File: src/rtl/io_output_reg_if.sv
// CPU store/load path and consumer handshake for the memory-mapped output ports.
interface io_output_reg_if;
   localparam int unsigned DW      = 32;
   localparam int unsigned N_PORTS = 3;

   logic [DW-1:0]      addr;
   logic [DW-1:0]      datain;
   logic               write_io_enable;
   logic [DW-1:0]      io_read_data;
   logic [DW-1:0]      out_port0;
   logic [DW-1:0]      out_port1;
   logic [DW-1:0]      out_port2;
   logic [N_PORTS-1:0] out_valid;
   logic [N_PORTS-1:0] out_ack;
   logic [N_PORTS-1:0] overrun;

   modport master (
      output addr, datain, write_io_enable, out_ack,
      input  io_read_data, out_port0, out_port1, out_port2, out_valid, overrun
   );

   modport slave (
      input  addr, datain, write_io_enable, out_ack,
      output io_read_data, out_port0, out_port1, out_port2, out_valid, overrun
   );
endinterface

File: src/rtl/io_output_reg.sv
// Three memory-mapped output ports with valid/ack handshake, sticky overrun
// flags and a status word; combinational readback to the CPU load path.
module io_output_reg #(
   parameter logic [5:0]  SEL_BASE = 6'b100000,
   parameter logic [31:0] RST_VAL  = 32'h0000_0000
) (
   input logic             io_clk,
   input logic             reset,
   io_output_reg_if.slave  bus
);
   localparam int unsigned DW       = 32;
   localparam int unsigned N_PORTS  = 3;
   localparam int unsigned SEL_W    = 6;
   localparam int unsigned STAT_PAD = DW - 2 * N_PORTS;
   localparam logic [SEL_W-1:0] STATUS_SEL = SEL_BASE + SEL_W'(3);

   logic [SEL_W-1:0]                 sel;
   logic [N_PORTS-1:0]               port_sel;
   logic [N_PORTS-1:0]               port_wr;
   logic                             status_wr;
   logic [N_PORTS-1:0][DW-1:0]       port_q;
   logic [N_PORTS-1:0]               valid_q;
   logic [N_PORTS-1:0]               valid_d;
   logic [N_PORTS-1:0]               overrun_q;
   logic [N_PORTS-1:0]               overrun_d;
   logic [DW-1:0]                    rd_data;
   logic                             unused_addr_bits;

   assign sel              = bus.addr[7:2];
   assign unused_addr_bits = ^{bus.addr[31:8], bus.addr[1:0]};
   assign status_wr        = bus.write_io_enable && (sel == STATUS_SEL);

   // Address decode for the three data ports
   always_comb begin
      port_sel = '0;
      port_wr  = '0;
      for (int i = 0; i < int'(N_PORTS); i++) begin
         port_sel[i] = (sel == SEL_BASE + SEL_W'(i));
         port_wr[i]  = bus.write_io_enable && port_sel[i];
      end
   end

   // A write re-arms valid even when acked in the same cycle; the ack retires the old word
   always_comb begin
      valid_d   = valid_q;
      overrun_d = overrun_q;
      if (status_wr) begin
         overrun_d = overrun_q & ~bus.datain[5:3];
      end
      for (int i = 0; i < int'(N_PORTS); i++) begin
         if (port_wr[i]) begin
            valid_d[i] = 1'b1;
            if (valid_q[i] && !bus.out_ack[i]) begin
               overrun_d[i] = 1'b1;
            end
         end else if (bus.out_ack[i]) begin
            valid_d[i] = 1'b0;
         end
      end
   end

   always_ff @(posedge io_clk or posedge reset) begin
      if (reset) begin
         port_q    <= {N_PORTS{RST_VAL}};
         valid_q   <= '0;
         overrun_q <= '0;
      end else begin
         for (int i = 0; i < int'(N_PORTS); i++) begin
            if (port_wr[i]) begin
               port_q[i] <= bus.datain;
            end
         end
         valid_q   <= valid_d;
         overrun_q <= overrun_d;
      end
   end

   // Readback reflects register contents, never the in-flight store data
   always_comb begin
      rd_data = '0;
      if (sel == STATUS_SEL) begin
         rd_data = {STAT_PAD'(0), overrun_q, valid_q};
      end else begin
         for (int i = 0; i < int'(N_PORTS); i++) begin
            if (port_sel[i]) begin
               rd_data = port_q[i];
            end
         end
      end
   end

   assign bus.io_read_data = rd_data;
   assign bus.out_port0    = port_q[0];
   assign bus.out_port1    = port_q[1];
   assign bus.out_port2    = port_q[2];
   assign bus.out_valid    = valid_q;
   assign bus.overrun      = overrun_q;
endmodule

File: src/flat_wrapper.sv
// flat-port wrapper written by rule: the top's interface ports become plain ports
module io_output_reg_flat 
#(
   parameter logic [5:0]  SEL_BASE = 6'b100000,
   parameter logic [31:0] RST_VAL  = 32'h0000_0000
)
  (io_clk, reset, bus_addr, bus_datain, bus_write_io_enable, bus_out_ack, bus_io_read_data, bus_out_port0, bus_out_port1, bus_out_port2, bus_out_valid, bus_overrun);
  io_output_reg_if bus_i ();
  input logic io_clk;
  input logic reset;
  input wire logic [$bits(bus_i.addr)-1:0] bus_addr;
  input wire logic [$bits(bus_i.datain)-1:0] bus_datain;
  input wire logic [$bits(bus_i.write_io_enable)-1:0] bus_write_io_enable;
  input wire logic [$bits(bus_i.out_ack)-1:0] bus_out_ack;
  output wire logic [$bits(bus_i.io_read_data)-1:0] bus_io_read_data;
  output wire logic [$bits(bus_i.out_port0)-1:0] bus_out_port0;
  output wire logic [$bits(bus_i.out_port1)-1:0] bus_out_port1;
  output wire logic [$bits(bus_i.out_port2)-1:0] bus_out_port2;
  output wire logic [$bits(bus_i.out_valid)-1:0] bus_out_valid;
  output wire logic [$bits(bus_i.overrun)-1:0] bus_overrun;
  assign bus_i.addr = bus_addr;
  assign bus_i.datain = bus_datain;
  assign bus_i.write_io_enable = bus_write_io_enable;
  assign bus_i.out_ack = bus_out_ack;
  assign bus_io_read_data = bus_i.io_read_data;
  assign bus_out_port0 = bus_i.out_port0;
  assign bus_out_port1 = bus_i.out_port1;
  assign bus_out_port2 = bus_i.out_port2;
  assign bus_out_valid = bus_i.out_valid;
  assign bus_overrun = bus_i.overrun;
  io_output_reg #(.SEL_BASE(SEL_BASE), .RST_VAL(RST_VAL)) u_core (.io_clk(io_clk), .reset(reset), .bus(bus_i));
endmodule
File: config.mk
export PLATFORM = ihp-sg13g2
export DESIGN_NAME = io_output_reg_flat
export DESIGN_NICKNAME = d
export VERILOG_FILES = /design/src/rtl/io_output_reg_if.sv /design/src/rtl/io_output_reg.sv /design/src/flat_wrapper.sv
export SDC_FILE = /design/constraint.sdc
export NUM_CORES = 1
export LEC_CHECK = 0
export BUFFER_PORTS_ARGS = -buffer_cell sg13g2_buf_2
export CELL_PAD_IN_SITES_DETAIL_PLACEMENT = 0
export CELL_PAD_IN_SITES_GLOBAL_PLACEMENT = 2
export CORE_MARGIN = 25
export CORE_UTILIZATION = 34
export DETAILED_ROUTE_END_ITERATION = 6
export PLACE_DENSITY = 0.81
export SLEW_MARGIN = 5
export SYNTH_ARGS = -nofsm -noshare
export SYNTH_HDL_FRONTEND = slang
export SYNTH_SLANG_ARGS = --single-unit
File: constraint.sdc
create_clock -name io_clk -period 2.44 [get_ports io_clk]
set_input_delay 0.122 -clock io_clk [delete_from_list [all_inputs] [get_ports io_clk]]
set_output_delay 0.122 -clock io_clk [all_outputs]
set_load 0.05 [all_outputs]
== Word-level counts from Yosys, hierarchy flattened ==
Index checks and enable logic that the tools add are counted.

* Bitwise logic cells: 2
* Reductions and logical operators: 13
* Equal/unequal tests: 4
* Multiplexer cells: 17

{| class="wikitable"
|+ Operator list
! operator !! count
|-
| 32-bit 2-to-1 mux || 4
|-
| 6-bit == test (second input constant) || 4
|-
| 1-bit 2-to-1 mux || 12
|-
| 1-bit logical AND || 7
|-
| 2-bit nonzero test || 3
|-
| 3-bit AND || 1
|-
| 1-bit zero test || 3
|-
| 3-bit 2-to-1 mux || 1
|-
| 3-bit inverter || 1
|}

* Output and inout bits: 134
* Word-level logic and storage cells: 43
* Flip-flop bits (word level): 102
* Bits of input ports: 70

== Longest topological paths before layout ==
Gate-level depths: netlist of the first run.

* Word-level depth: 5
* Gate-level depth with buffers: 7
* Gate-level depth less buffers: 3

== Worst setup path before layout of the first run ==
Ideal clock, no wire load.

* Path kind: input to output
* Start point: input bus_addr[3]
* End point: output bus_io_read_data[10]
* Required time: 2.318 ns
* Buffers on the path: 3
* Stages: 6
* Slack: 1.364 ns
* Arrival: 0.954 ns
* Path through: buf_8 > nor2b_2 > buf_4 > buf_1 > a22oi_1 > nor2_1

* Word-level cells in the longest chain between the ends: 5
* Elaborated cells between the ends (all ways): 8
* Those cells by class: eq/ne: 4; mux: 4

{| class="wikitable"
|+ Ends and longest elaborated chain
! element !! line !! source
|-
| from (decl) || flat_wrapper.sv:11 || <nowiki>input wire logic [$bits(bus_i.addr)-1:0] bus_addr;</nowiki>
|-
| 6-bit == test || io_output_reg.sv:38 || <nowiki>port_sel[i] = (sel == SEL_BASE + SEL_W'(i));</nowiki>
|-
| 32-bit 2-to-1 mux (3 in a row) || io_output_reg.sv:85 || <nowiki>if (port_sel[i]) begin</nowiki>
|-
| 32-bit 2-to-1 mux * || io_output_reg.sv:81 || <nowiki>if (sel == STATUS_SEL) begin</nowiki>
|-
| to (decl) || flat_wrapper.sv:15 || <nowiki>output wire logic [$bits(bus_i.io_read_data)-1:0] bus_io_read_data;</nowiki>
|}

Mark *: on every way between the ends. The rest lies on a longest branch, timed or not.

== Worst setup path after layout of the first run ==
* Start point: input bus_addr[2]
* End point: register u_core.port_q, in the netlist u_core.bus.out_port1[23]

* Word-level cells in the longest chain between the ends: 2

{| class="wikitable"
|+ Ends and longest elaborated chain
! element !! line !! source
|-
| 6-bit == test || io_output_reg.sv:38 ||
|-
| 1-bit logical AND || io_output_reg.sv:39 || <nowiki>port_wr[i] = bus.write_io_enable && port_sel[i];</nowiki>
|-
| to (signal assigned) || io_output_reg.sv:64 || <nowiki>port_q <= {N_PORTS{RST_VAL}};</nowiki>
|-
| to (signal, indexed assignment) || io_output_reg.sv:70 || <nowiki>port_q[i] <= bus.datain;</nowiki>
|-
| to (decl) || io_output_reg.sv:21 || <nowiki>logic [N_PORTS-1:0][DW-1:0] port_q;</nowiki>
|}

No other way between the ends.
A chain may end at the register's enable or synchronous reset.

==> metrics.yaml, run 1 <==
yosysTopAreaCellShare_pct: 57.50
numPortBuffers: 177
synth_seq_cells: 102
start_util_pct: 35.19
coreArea_um2: 24700
power.share.sequential_pct: 53.4
drv_fanout: 1
syn-instance-count: 352
clock_latency_ps: 290
power.density_nw_per_um2: 444.9
rr_startpoint: "u_core.bus.out_valid[1]"
slowest_delay_ps: 590
violations: "max-fanout violations"
clock_skew_ps: 0.6943
clockBufferDepth: 2
route.metal3.wl_mm: 10.35
crit_start: "bus_addr[2]"
first_iter_violations: 116
syn_to_final_growth_pct: 27.98
outcome: "finished, violations left"
slew_headroom_pct: 70.37
max_slew.worst_pin.slew_ps: 742.8
finalMaxSlewViolations: 0
yosysUniqueCellTypes: 26
layout.nets: 640
synth_area_um2: 8691
rows: 41
antenna_found_initial: 0
startpoint_type: "input port"
crit_end: "u_core.bus.out_port1[23]"
htree_num_levels: 4
cp.arrival_ps: 1660
die_y_um: 209.9
wirelength_mm: 21.94
fin_ws_ps: 955.7
highest_layer: "Metal4"
cts_root_buf: "buf_8"
synthTopCellsByArea: "dfrbpq_1 58%, mux2_1 25%, a22oi_1 3.1%, mux4_1 2.6%, nor2_1 2.3%"
syn_area_per_cell_um2: 24.69
path_cells: "buf_2, buf_1, nand3b_1, nor3_1, buf_4, mux2_1"
hold_violations: 0
p_comb_share_pct: 16.6
clkTransAtPathRegs_ps: 30
vias_per_cell: 5.939
fin_crit_sh_pct: 60.83
cts_buffers: 17
period_needed_ps: 1484
p_int_w: 0.003825
layout.cells.non_filler: 578
syn_nets: 422
grt_overflow: 0
layout-drive-gt1-share_pct: 34.95
die-width_um: 209.9
switching_share_pct: 22.68
yosysWarnings: 1
place_hpwl_mm: 17.86
clkSinkCount: 102
rsz0062_at_grt: "no"
grt_usage_pct: 6.539
clock.fmax_mhz: 673.7
synth.largest_area_cell: "dfrbpq_1"
wl_per_cell_um: 37.96
wl_metal4_um: 312
post-synth-top-count-cell: "mux2_1"
cp-end-kind: "register"
r2r_setup_slack_ps: 1630
leakage_nw: 925.7
setup_tns_ps: 0
gp_congestion: 0.5599
vias: 3433
synthTopCellsByCount: "122 x mux2_1, 102 x dfrbpq_1, 28 x nor2_1"
rr_worst_depth: 3
required_ps: 2610
p_switching_w: 0.001122
dp_worst_setup_slack_ps: 615.7
metal2Wirelength_mm: 11.28
min_delay_path_depth: 2
yosysSeqAreaShare_pct: 57.50
n_fill_cell: 1445
die_area_um2: 44050
grt_max_degree: 17
slowest_stage: "nor3_1"
critical_path_class: "in2reg"
ant_nets: 0
p_total_w: 0.004948
r2r_end: "u_core.bus.overrun[1]"
cp_max_fo: 8
cts_tree: "built"
ioPinCount: 204
p_clk_share_pct: 30.0
first_pass_iters: 4
grt_pass1_vias: 3872
diodes: 0
hold_class: "in2reg"
final-setup-viol-count: 0
synth_top_flop_cell: "dfrbpq_1"
cap_violations: 0
dpl.cell_count: 550
peakVddDrop_v: 0.004651
taps: 0
drcViolationCount: 0
grt_pass1_wl_mm: 31.77
cell type report:
class	count	area, µm²	share of cell area [%]
flip-flops and latches	102	4997	44.93
clock buffers	17	749.3	6.737
multi-input cells	219	3315	29.80
inverters	4	21.77	0.1958
clock inverters	10	54.43	0.4894
repair buffers	226	1985	17.85
layer usage:
| metal | up-vias | global-route usage [%] |
|---|---|---|
| Metal4 | 0 | 0 |
| Metal5 | - | 0 |
| Metal3 | 31 | 11.13 |
| Metal1 | 1803 | - |
| Metal2 | 1599 | 15.45 |
critical path, delay by kind of cell:
family,cells,cell delay [ps]
and+or+nand+nor,2,710
buffers and inverters,3,640
muxes,1,190
placed cells by master (no fill, tap or decap), drive strengths merged:
cell type / n
nor3: 1
mux2: 122
mux4: 6
nand2b: 2
nand3b: 3
and4: 2
a21oi: 1
nand2: 3
inv: 14
a21o: 1
or2: 3
nor4: 1
dfrbpq: 102
a22oi: 25
nand4: 4
buf: 242
and2: 8
nor2: 29
a221oi: 2
and3: 1
nor2b: 5
dlygate4sd3: 1
per-stage QoR:
stage / util [%] / instance area (µm²) / hold WS [ps]
3_5_place_dp: 41.71 / 10300 / 321.1
6_report: 45.03 / 11120 / 33.52
3_3_place_gp: 41.71 / 10300 / 319.1
4_1_cts: 44.97 / 11110 / 4.434
5_1_grt: 45.03 / 11120 / 0.8800
2_1_floorplan: - / 8691 / 251.1
state kept, by name, indices dropped and copies added, names as in the netlist:
signal and cells:
u_core.bus.out_port0 32, u_core.bus.out_port1 32, u_core.bus.out_port2 32, u_core.bus.out_valid 3, u_core.bus.overrun 3
cell families after synthesis:
group | after synthesis | share of synthesized area (%)
compound gates | 29 | 3.706
buf+inv | 31 | 4.364
flops | 102 | 57.50
mux | 128 | 28.10
simple gates | 62 | 6.326
power by group through the flow:
stage | Clock, W | Combinational [W] | Sequential (W)
floorplan | 0 | 0.000233 | 0.00298
global placement | 0 | 0.000827 | 0.00266
detailed placement | 0 | 0.000831 | 0.00267
CTS | 0.00152 | 0.000833 | 0.00265
global route | 0.00157 | 0.000869 | 0.00266
finish | 0.00149 | 0.000822 | 0.00264
what timing repair did:
action | 4_1_cts | 5_1_grt
endpoints found under the hold margin | 0 | 1
resized for setup | 0 | 0
setup buffers | 0 | 0
hold buffers | 0 | 1
worst min-delay path by stage:
stage | start | endpoint | slack, ps
after detailed placement | u_core.bus.out_port0[11] | u_core.bus.out_port0[11] | 320
after global routing | bus_datain[7] | u_core.bus.out_port0[7] | 0.9
after floorplan | bus_datain[10] | u_core.bus.out_port0[10] | 250
final | bus_datain[1] | u_core.bus.out_port2[1] | 30
after global placement | u_core.bus.overrun[2] | u_core.bus.overrun[2] | 320
after CTS | bus_datain[8] | u_core.bus.out_port1[8] | 4
Power figures use the tool's default switching activity.
==> inputs of run 2 (changes only) <==
==> constraint.sdc (replaced) <==
create_clock -name io_clk -period 1.4 [get_ports io_clk]
set_input_delay 0.07 -clock io_clk [delete_from_list [all_inputs] [get_ports io_clk]]
set_output_delay 0.07 -clock io_clk [all_outputs]
set_load 0.05 [all_outputs]
==> metrics.yaml, run 2 (synthesis results as in run 1) <==
period_needed_ps: 1214
start_util_pct: 35.19  # unchanged
cts_buffers: 17  # unchanged
setup_tns_ps: 0  # unchanged
vias_per_cell: 5.773  # -2.8%
route.metal3.wl_mm: 10.38  # +0.27%
clockBufferDepth: 2  # unchanged
drcViolationCount: 0  # unchanged
violations: "max-fanout violations"
cp_max_fo: 8  # unchanged
vias: 3579  # +4.3%
hold_ws_ps: 29.86  # -3.658 ps
p_switching_w: 0.001978  # +76%
die_y_um: 209.9  # unchanged
cts_root_buf: "buf_8"
crit_family: "buffers and inverters"
power.share.sequential_pct: 52.9  # -0.5 points
slew_headroom_pct: 85.95  # +16 points
taps: 0  # unchanged
p_comb_share_pct: 17.2  # +0.6 points
grt_pass1_wl_mm: 32.08  # +0.95%
grt_overflow: 0  # unchanged
metal2Wirelength_mm: 11.60  # +2.9%
layout_common_cells: "190 x buf_2, 122 x mux2_1, 102 x dfrbpq_1"
dp_worst_setup_slack_ps: 138.0  # -477.7 ps
hold_class: "in2reg"
grt_max_degree: 17  # unchanged
startpoint_type: "input port"
outcome: "finished, violations left"
multiInputGateArea_um2: 3315  # unchanged
cts_tree: "built"
cp.arrival_ps: 1140  # -520 ps
antenna_found_initial: 0  # unchanged
p_total_w: 0.008707  # +76%
crit_top_cell: "buf_2"
coreArea_um2: 24700  # unchanged
finalMaxSlewViolations: 0  # unchanged
wirelength_mm: 22.11  # +0.75%
die-width_um: 209.9  # unchanged
fin_ws_ps: 185.8  # -769.9 ps
fin_crit_sh_pct: 86.73
cap_violations: 0  # unchanged
syn_to_final_growth_pct: 36.20
critical_path_class: "in2out"
drv_fanout: 1  # unchanged
leakage_nw: 904.1  # -2.3%
cp-end-kind: "output pin"
switching_share_pct: 22.71  # +0.029 points
ant_nets: 0  # unchanged
die_area_um2: 44050  # unchanged
grt_pass1_vias: 4040  # +4.3%
post_cts_resized: 0  # unchanged
htree_num_levels: 4  # unchanged
rsz0062_at_grt: "no"
clkSinkCount: 102  # unchanged
clock_latency_ps: 310  # +20 ps
fin_util_pct: 47.93  # +2.9 points
p_int_w: 0.006729  # +76%
slowest_delay_ps: 220  # -370 ps
peakVddDrop_v: 0.007376  # +59%
required_ps: 1330  # -1280 ps
gp_congestion: 0.5492  # -1.9%
place_hpwl_mm: 17.77  # -0.49%
numPortBuffers: 177  # unchanged
slowest_stage: "nor2b_2"
clkTransAtPathRegs_ps: 30  # about the same
diodes: 0  # unchanged
wl_per_cell_um: 35.65  # -6.1%
max_slew.worst_pin.slew_ps: 352.2  # -390.6 ps
layout-drive-gt1-share_pct: 34.84  # -0.11 points
layout_commonest_cell: "buf_2"
first_pass_iters: 4  # unchanged
n_fill_cell: 1366  # -5.5%
seqCellArea_um2: 4997  # unchanged
p_clk_share_pct: 29.9  # about the same
wl_metal4_um: 124  # -60%
ctsHoldBuffers: 35  # +35
path_cells: "buf_2, nor2b_2, buf_2, buf_1, a22oi_1, nor2_1, buf_2"
critPathBufInv: 4  # +1
hold_violations: 0  # unchanged
rows: 41  # unchanged
first_iter_violations: 161  # +39%
clock_skew_ps: 7.058  # +6.363 ps
final-setup-viol-count: 0  # unchanged
layout.nets: 682  # +6.6%
clock.fmax_mhz: 823.6
cts_setup_buffers: 0  # unchanged
grt_usage_pct: 6.550  # +0.011 points
power.density_nw_per_um2: 735.6  # +65%
ioPinCount: 204  # unchanged
run 2: cell count changes in the layout (fill, tap and decap cells not counted), sizes merged:
cell | before | now
dlygate4sd3 | 1 | 37
buf | 242 | 248
run 2: cell type report:
type,count,share of cell area (%)
flip-flops and latches,102,42.21
multi-input cells,219,28.00
repair buffers,268,22.79
clock buffers,17,6.330
clock inverters,10,0.4598
inverters,4,0.1993
run 2: through the flow:
stage               std cells  instance area (µm²)
floorplan                 352                 8693
global placement          556                10430
detailed placement        556                10430
CTS                       618                11800
global route              620                11840
finish                    620                11840
run 2: power by group through the flow:
stage / sequential, W / combinational, W / clock [W]
after floorplan: 0.00518 / 0.000406 / 0
after global placement: 0.00463 / 0.00144 / 0
after detailed placement: 0.00464 / 0.00145 / 0
after CTS: 0.00461 / 0.00152 / 0.00264
after global routing: 0.00464 / 0.00158 / 0.00275
final: 0.00460 / 0.00150 / 0.00260
run 2: worst paths after layout:
| check | depth (start not counted) | slack, ps | end | startpoint |
|---|---|---|---|---|
| worst min register to register | 1 | 330 | u_core.bus.out_port1[17] | u_core.bus.out_port1[17] |
| worst min-delay path | 4 | 30 | u_core.bus.overrun[1] | bus_addr[5] |
| min in group asynchronous | 3 | 170 | u_core.bus.overrun[2] | reset |
| worst max register to register | 3 | 590 | u_core.bus.overrun[0] | u_core.bus.out_valid[0] |
| worst max-delay path | 7 | 190 | bus_io_read_data[14] | bus_addr[3] |
| max in group asynchronous | 4 | 830 | u_core.bus.out_port2[14] | reset |
run 2: worst register-to-register path: cells and delay by family, from the launching register on:
family          cells  stage delay, ps
simple gates        2             340
flops               1             200
compound gates      1             140
run 2: metal layers:
metal / global-route usage [%] / vias to the layer above / part of all wire (%)
Metal5: 0 / - / 0
Metal4: 0 / 0 / 0.56
Metal3: 11.07 / 28 / 47
Metal2: 15.57 / 1662 / 52
Metal1: - / 1889 / -
==> inputs of run 3 (changes only) <==
--- a/config.mk
+++ b/config.mk
@@ -5,11 +5,12 @@
 export SDC_FILE = /design/constraint.sdc
 export NUM_CORES = 1
 export LEC_CHECK = 0
+export ABC_AREA = 1
 export BUFFER_PORTS_ARGS = -buffer_cell sg13g2_buf_2
 export CELL_PAD_IN_SITES_DETAIL_PLACEMENT = 0
 export CELL_PAD_IN_SITES_GLOBAL_PLACEMENT = 2
 export CORE_MARGIN = 25
-export CORE_UTILIZATION = 34
+export CORE_UTILIZATION = 30
 export DETAILED_ROUTE_END_ITERATION = 6
 export PLACE_DENSITY = 0.81
 export SLEW_MARGIN = 5
==> metrics.yaml, run 3 <==
outcome: "finished, violations left"
violations: "max-fanout violations"
synthTopCellsByCount: "187 x nand2_1, 106 x inv_1, 102 x dfrbpq_1"
ioPinCount: 204  # unchanged
synthTopCellsByArea: "dfrbpq_1 55%, nand2_1 15%, o21ai_1 9.1%, inv_1 6.4%, nor2_1 3.5%"
switching_share_pct: 25.61  # +2.9 points
final-setup-viol-count: 0  # unchanged
yosysUniqueCellTypes: 18  # -31%
syn_area_per_cell_um2: 14.76  # -40%
power.density_nw_per_um2: 732.9  # -0.36%
die-width_um: 223.4  # +6.4%
layout_common_cells: "187 x nand2_1, 186 x buf_2, 115 x inv_1"
vias_per_cell: 5.121  # -11%
p_comb_share_pct: 19.2  # +2.0 points
layout-drive-gt1-share_pct: 24.58  # -10 points
layout_commonest_cell: "nand2_1"
setup_tns_ps: 0  # unchanged
grt_pass1_vias: 4896  # +21%
yosysWarnings: 1  # unchanged
slew_headroom_pct: 90.83  # +4.9 points
syn_to_final_growth_pct: 35.87
clkSinkCount: 102  # unchanged
p_switching_w: 0.002300  # +16%
synth.largest_area_cell: "dfrbpq_1"
synth_area_um2: 9018  # +3.8%
p_int_w: 0.006679  # -0.74%
wl_per_cell_um: 26.42  # -26%
hold_class: "in2async"
startpoint_type: "input port"
grt_max_degree: 17  # unchanged
rsz0062_at_grt: "no"
cts_root_buf: "buf_8"
first_iter_violations: 173  # +7.5%
layout.nets: 957  # +40%
diodes: 0  # unchanged
critical_path_class: "in2out"
synth_top_flop_cell: "dfrbpq_1"
ctsHoldBuffers: 36  # +2.9%
cp-end-kind: "output pin"
syn_nets: 681  # +61%
synth-compound-area-share_pct: 9.658  # +6.0 points
rows: 45  # +9.8%
coreArea_um2: 29390  # +19%
synth_seq_cells: 102  # unchanged
yosysSeqAreaShare_pct: 55.41  # -2.1 points
hold_violations: 0  # unchanged
syn-instance-count: 611  # +74%
clock_skew_ps: 1.138  # -5.919 ps
antenna_found_initial: 0  # unchanged
cts_tree: "built"
slowest_stage: "buf_1"
slowest_delay_ps: 180  # -40 ps
yosysTopAreaCellShare_pct: 55.41  # -2.1 points
path_cells: "buf_2, inv_1, nand3_1, nor2_2, buf_8, buf_1, nand2_1, nand3_1, buf_2"
synth_comb_area_leader: "simple AND/OR/NAND/NOR gates"
power.share.sequential_pct: 51.9  # -1.0 points
place_hpwl_mm: 19.09  # +7.4%
drcViolationCount: 0  # unchanged
peakVddDrop_v: 0.01492  # +100%
required_ps: 1330  # about the same
grt_usage_pct: 6.323  # -0.23 points
post_cts_resized: 0  # unchanged
clock_latency_ps: 300  # about the same
grt_pass1_wl_mm: 35.37  # +10%
leakage_nw: 1147  # +27%
gp_congestion: 0.5472  # -0.36%
first_pass_iters: 4  # unchanged
finalMaxSlewViolations: 0  # unchanged
n_fill_cell: 1872  # +37%
start_util_pct: 30.68  # -4.5 points
die_area_um2: 49900  # +13%
p_clk_share_pct: 28.9  # -1.0 points
synth_xor_area_share_pct: 0  # unchanged
cts_setup_buffers: 0  # unchanged
fin_crit_sh_pct: 81.57  # -5.2 points
cts_buffers: 17  # unchanged
drv_fanout: 1  # unchanged
cp_max_fo: 8  # unchanged
post-synth-top-count-cell: "nand2_1"
grt_overflow: 0  # unchanged
yosys.area_share.simple_pct: 23.14  # +17 points
vias: 4583  # +28%
hold_ws_ps: 75.73  # +45.87 ps
cap_violations: 0  # unchanged
period_needed_ps: 1142  # -72.29 ps
ant_nets: 0  # unchanged
taps: 0  # unchanged
clockBufferDepth: 2  # unchanged
max_slew.worst_pin.slew_ps: 230.0  # -122.2 ps
die_y_um: 223.4  # +6.4%
numPortBuffers: 177  # unchanged
htree_num_levels: 4  # unchanged
cp.arrival_ps: 1070  # -70 ps
clkTransAtPathRegs_ps: 30  # about the same
wirelength_mm: 23.65  # +7.0%
clock.fmax_mhz: 875.7  # +6.3%
synthMuxAreaShare_pct: 0  # -28 points
run 3: changes by cell type after synthesis, moves of 6 or more:
cell     change
mux4_1       -6
buf_2        +7
buf_1        -8
nor2_1      +16
o21ai_1     +90
mux2_1     -122
nand3_1     +31
and2_1       -8
a22oi_1     -25
inv_1      +102
nand2_1    +184
run 3: area by class of cell:
| cell class | instances | area [µm²] | area share [%] |
|---|---|---|---|
| clock buffers | 17 | 749.3 | 6.116 |
| clock inverters | 10 | 54.43 | 0.4442 |
| inverters | 108 | 593.3 | 4.842 |
| multi-input cells | 370 | 2957 | 24.14 |
| flip-flops and latches | 102 | 4997 | 40.78 |
| repair buffers | 288 | 2901 | 23.68 |
run 3: critical path, delay by kind of cell:
kind / cells / cell delay, ps
and+or+nand+nor: 4 / 430
buffers and inverters: 5 / 560
run 3: power groups by stage:
| stage | clock [W] | sequential, W | combinational [W] |
|---|---|---|---|
| floorplan | 0 | 0.00542 | 0.000341 |
| detailed placement | 0 | 0.00470 | 0.00169 |
| CTS | 0.00266 | 0.00467 | 0.00175 |
| global route | 0.00277 | 0.00471 | 0.00184 |
| finish | 0.00260 | 0.00466 | 0.00172 |
| global placement | 0 | 0.00470 | 0.00168 |
run 3: layer usage:
layer / track usage [%] / wire length [µm]
Metal2: 13.95 / 11610
Metal3: 11.54 / 11820
Metal5: 0 / 25
Metal4: 0 / 192
run 3: cell families after synthesis:
| family | Yosys count |
|---|---|
| AOI/OAI and AO/OA | 96 |
| and+or+nand+nor | 274 |
| buffers and inverters | 139 |
| DFF | 102 |
run 3: worst paths after layout:
kind                                            end  slack, ps  cells after the start                     from
max                            bus_io_read_data[23]        260                      9              bus_addr[6]
min                        u_core.bus.out_port2[18]         80                      2                    reset
max reg2reg                   u_core.bus.overrun[1]        790                      4  u_core.bus.out_valid[1]
min reg2reg                   u_core.bus.overrun[1]        300                      2    u_core.bus.overrun[1]
max in group asynchronous   u_core.bus.out_port1[0]        850                      4                    reset
min in group io_clk           u_core.bus.overrun[1]        110                      6              bus_addr[3]
run 3: per-stage QoR:
stage               instances  util, %  power, W  area, µm²  worst slack [ps]
finish                    895    41.69  0.008980      12250             258.1
global route              895    41.69  0.009317      12250             146.7
CTS                       895    41.69  0.009077      12250             250.5
detailed placement        832    36.95  0.006382      10860             127.3
global placement          832    36.95  0.006376      10860             115.9
floorplan                 611        -  0.005757       9019             230.0
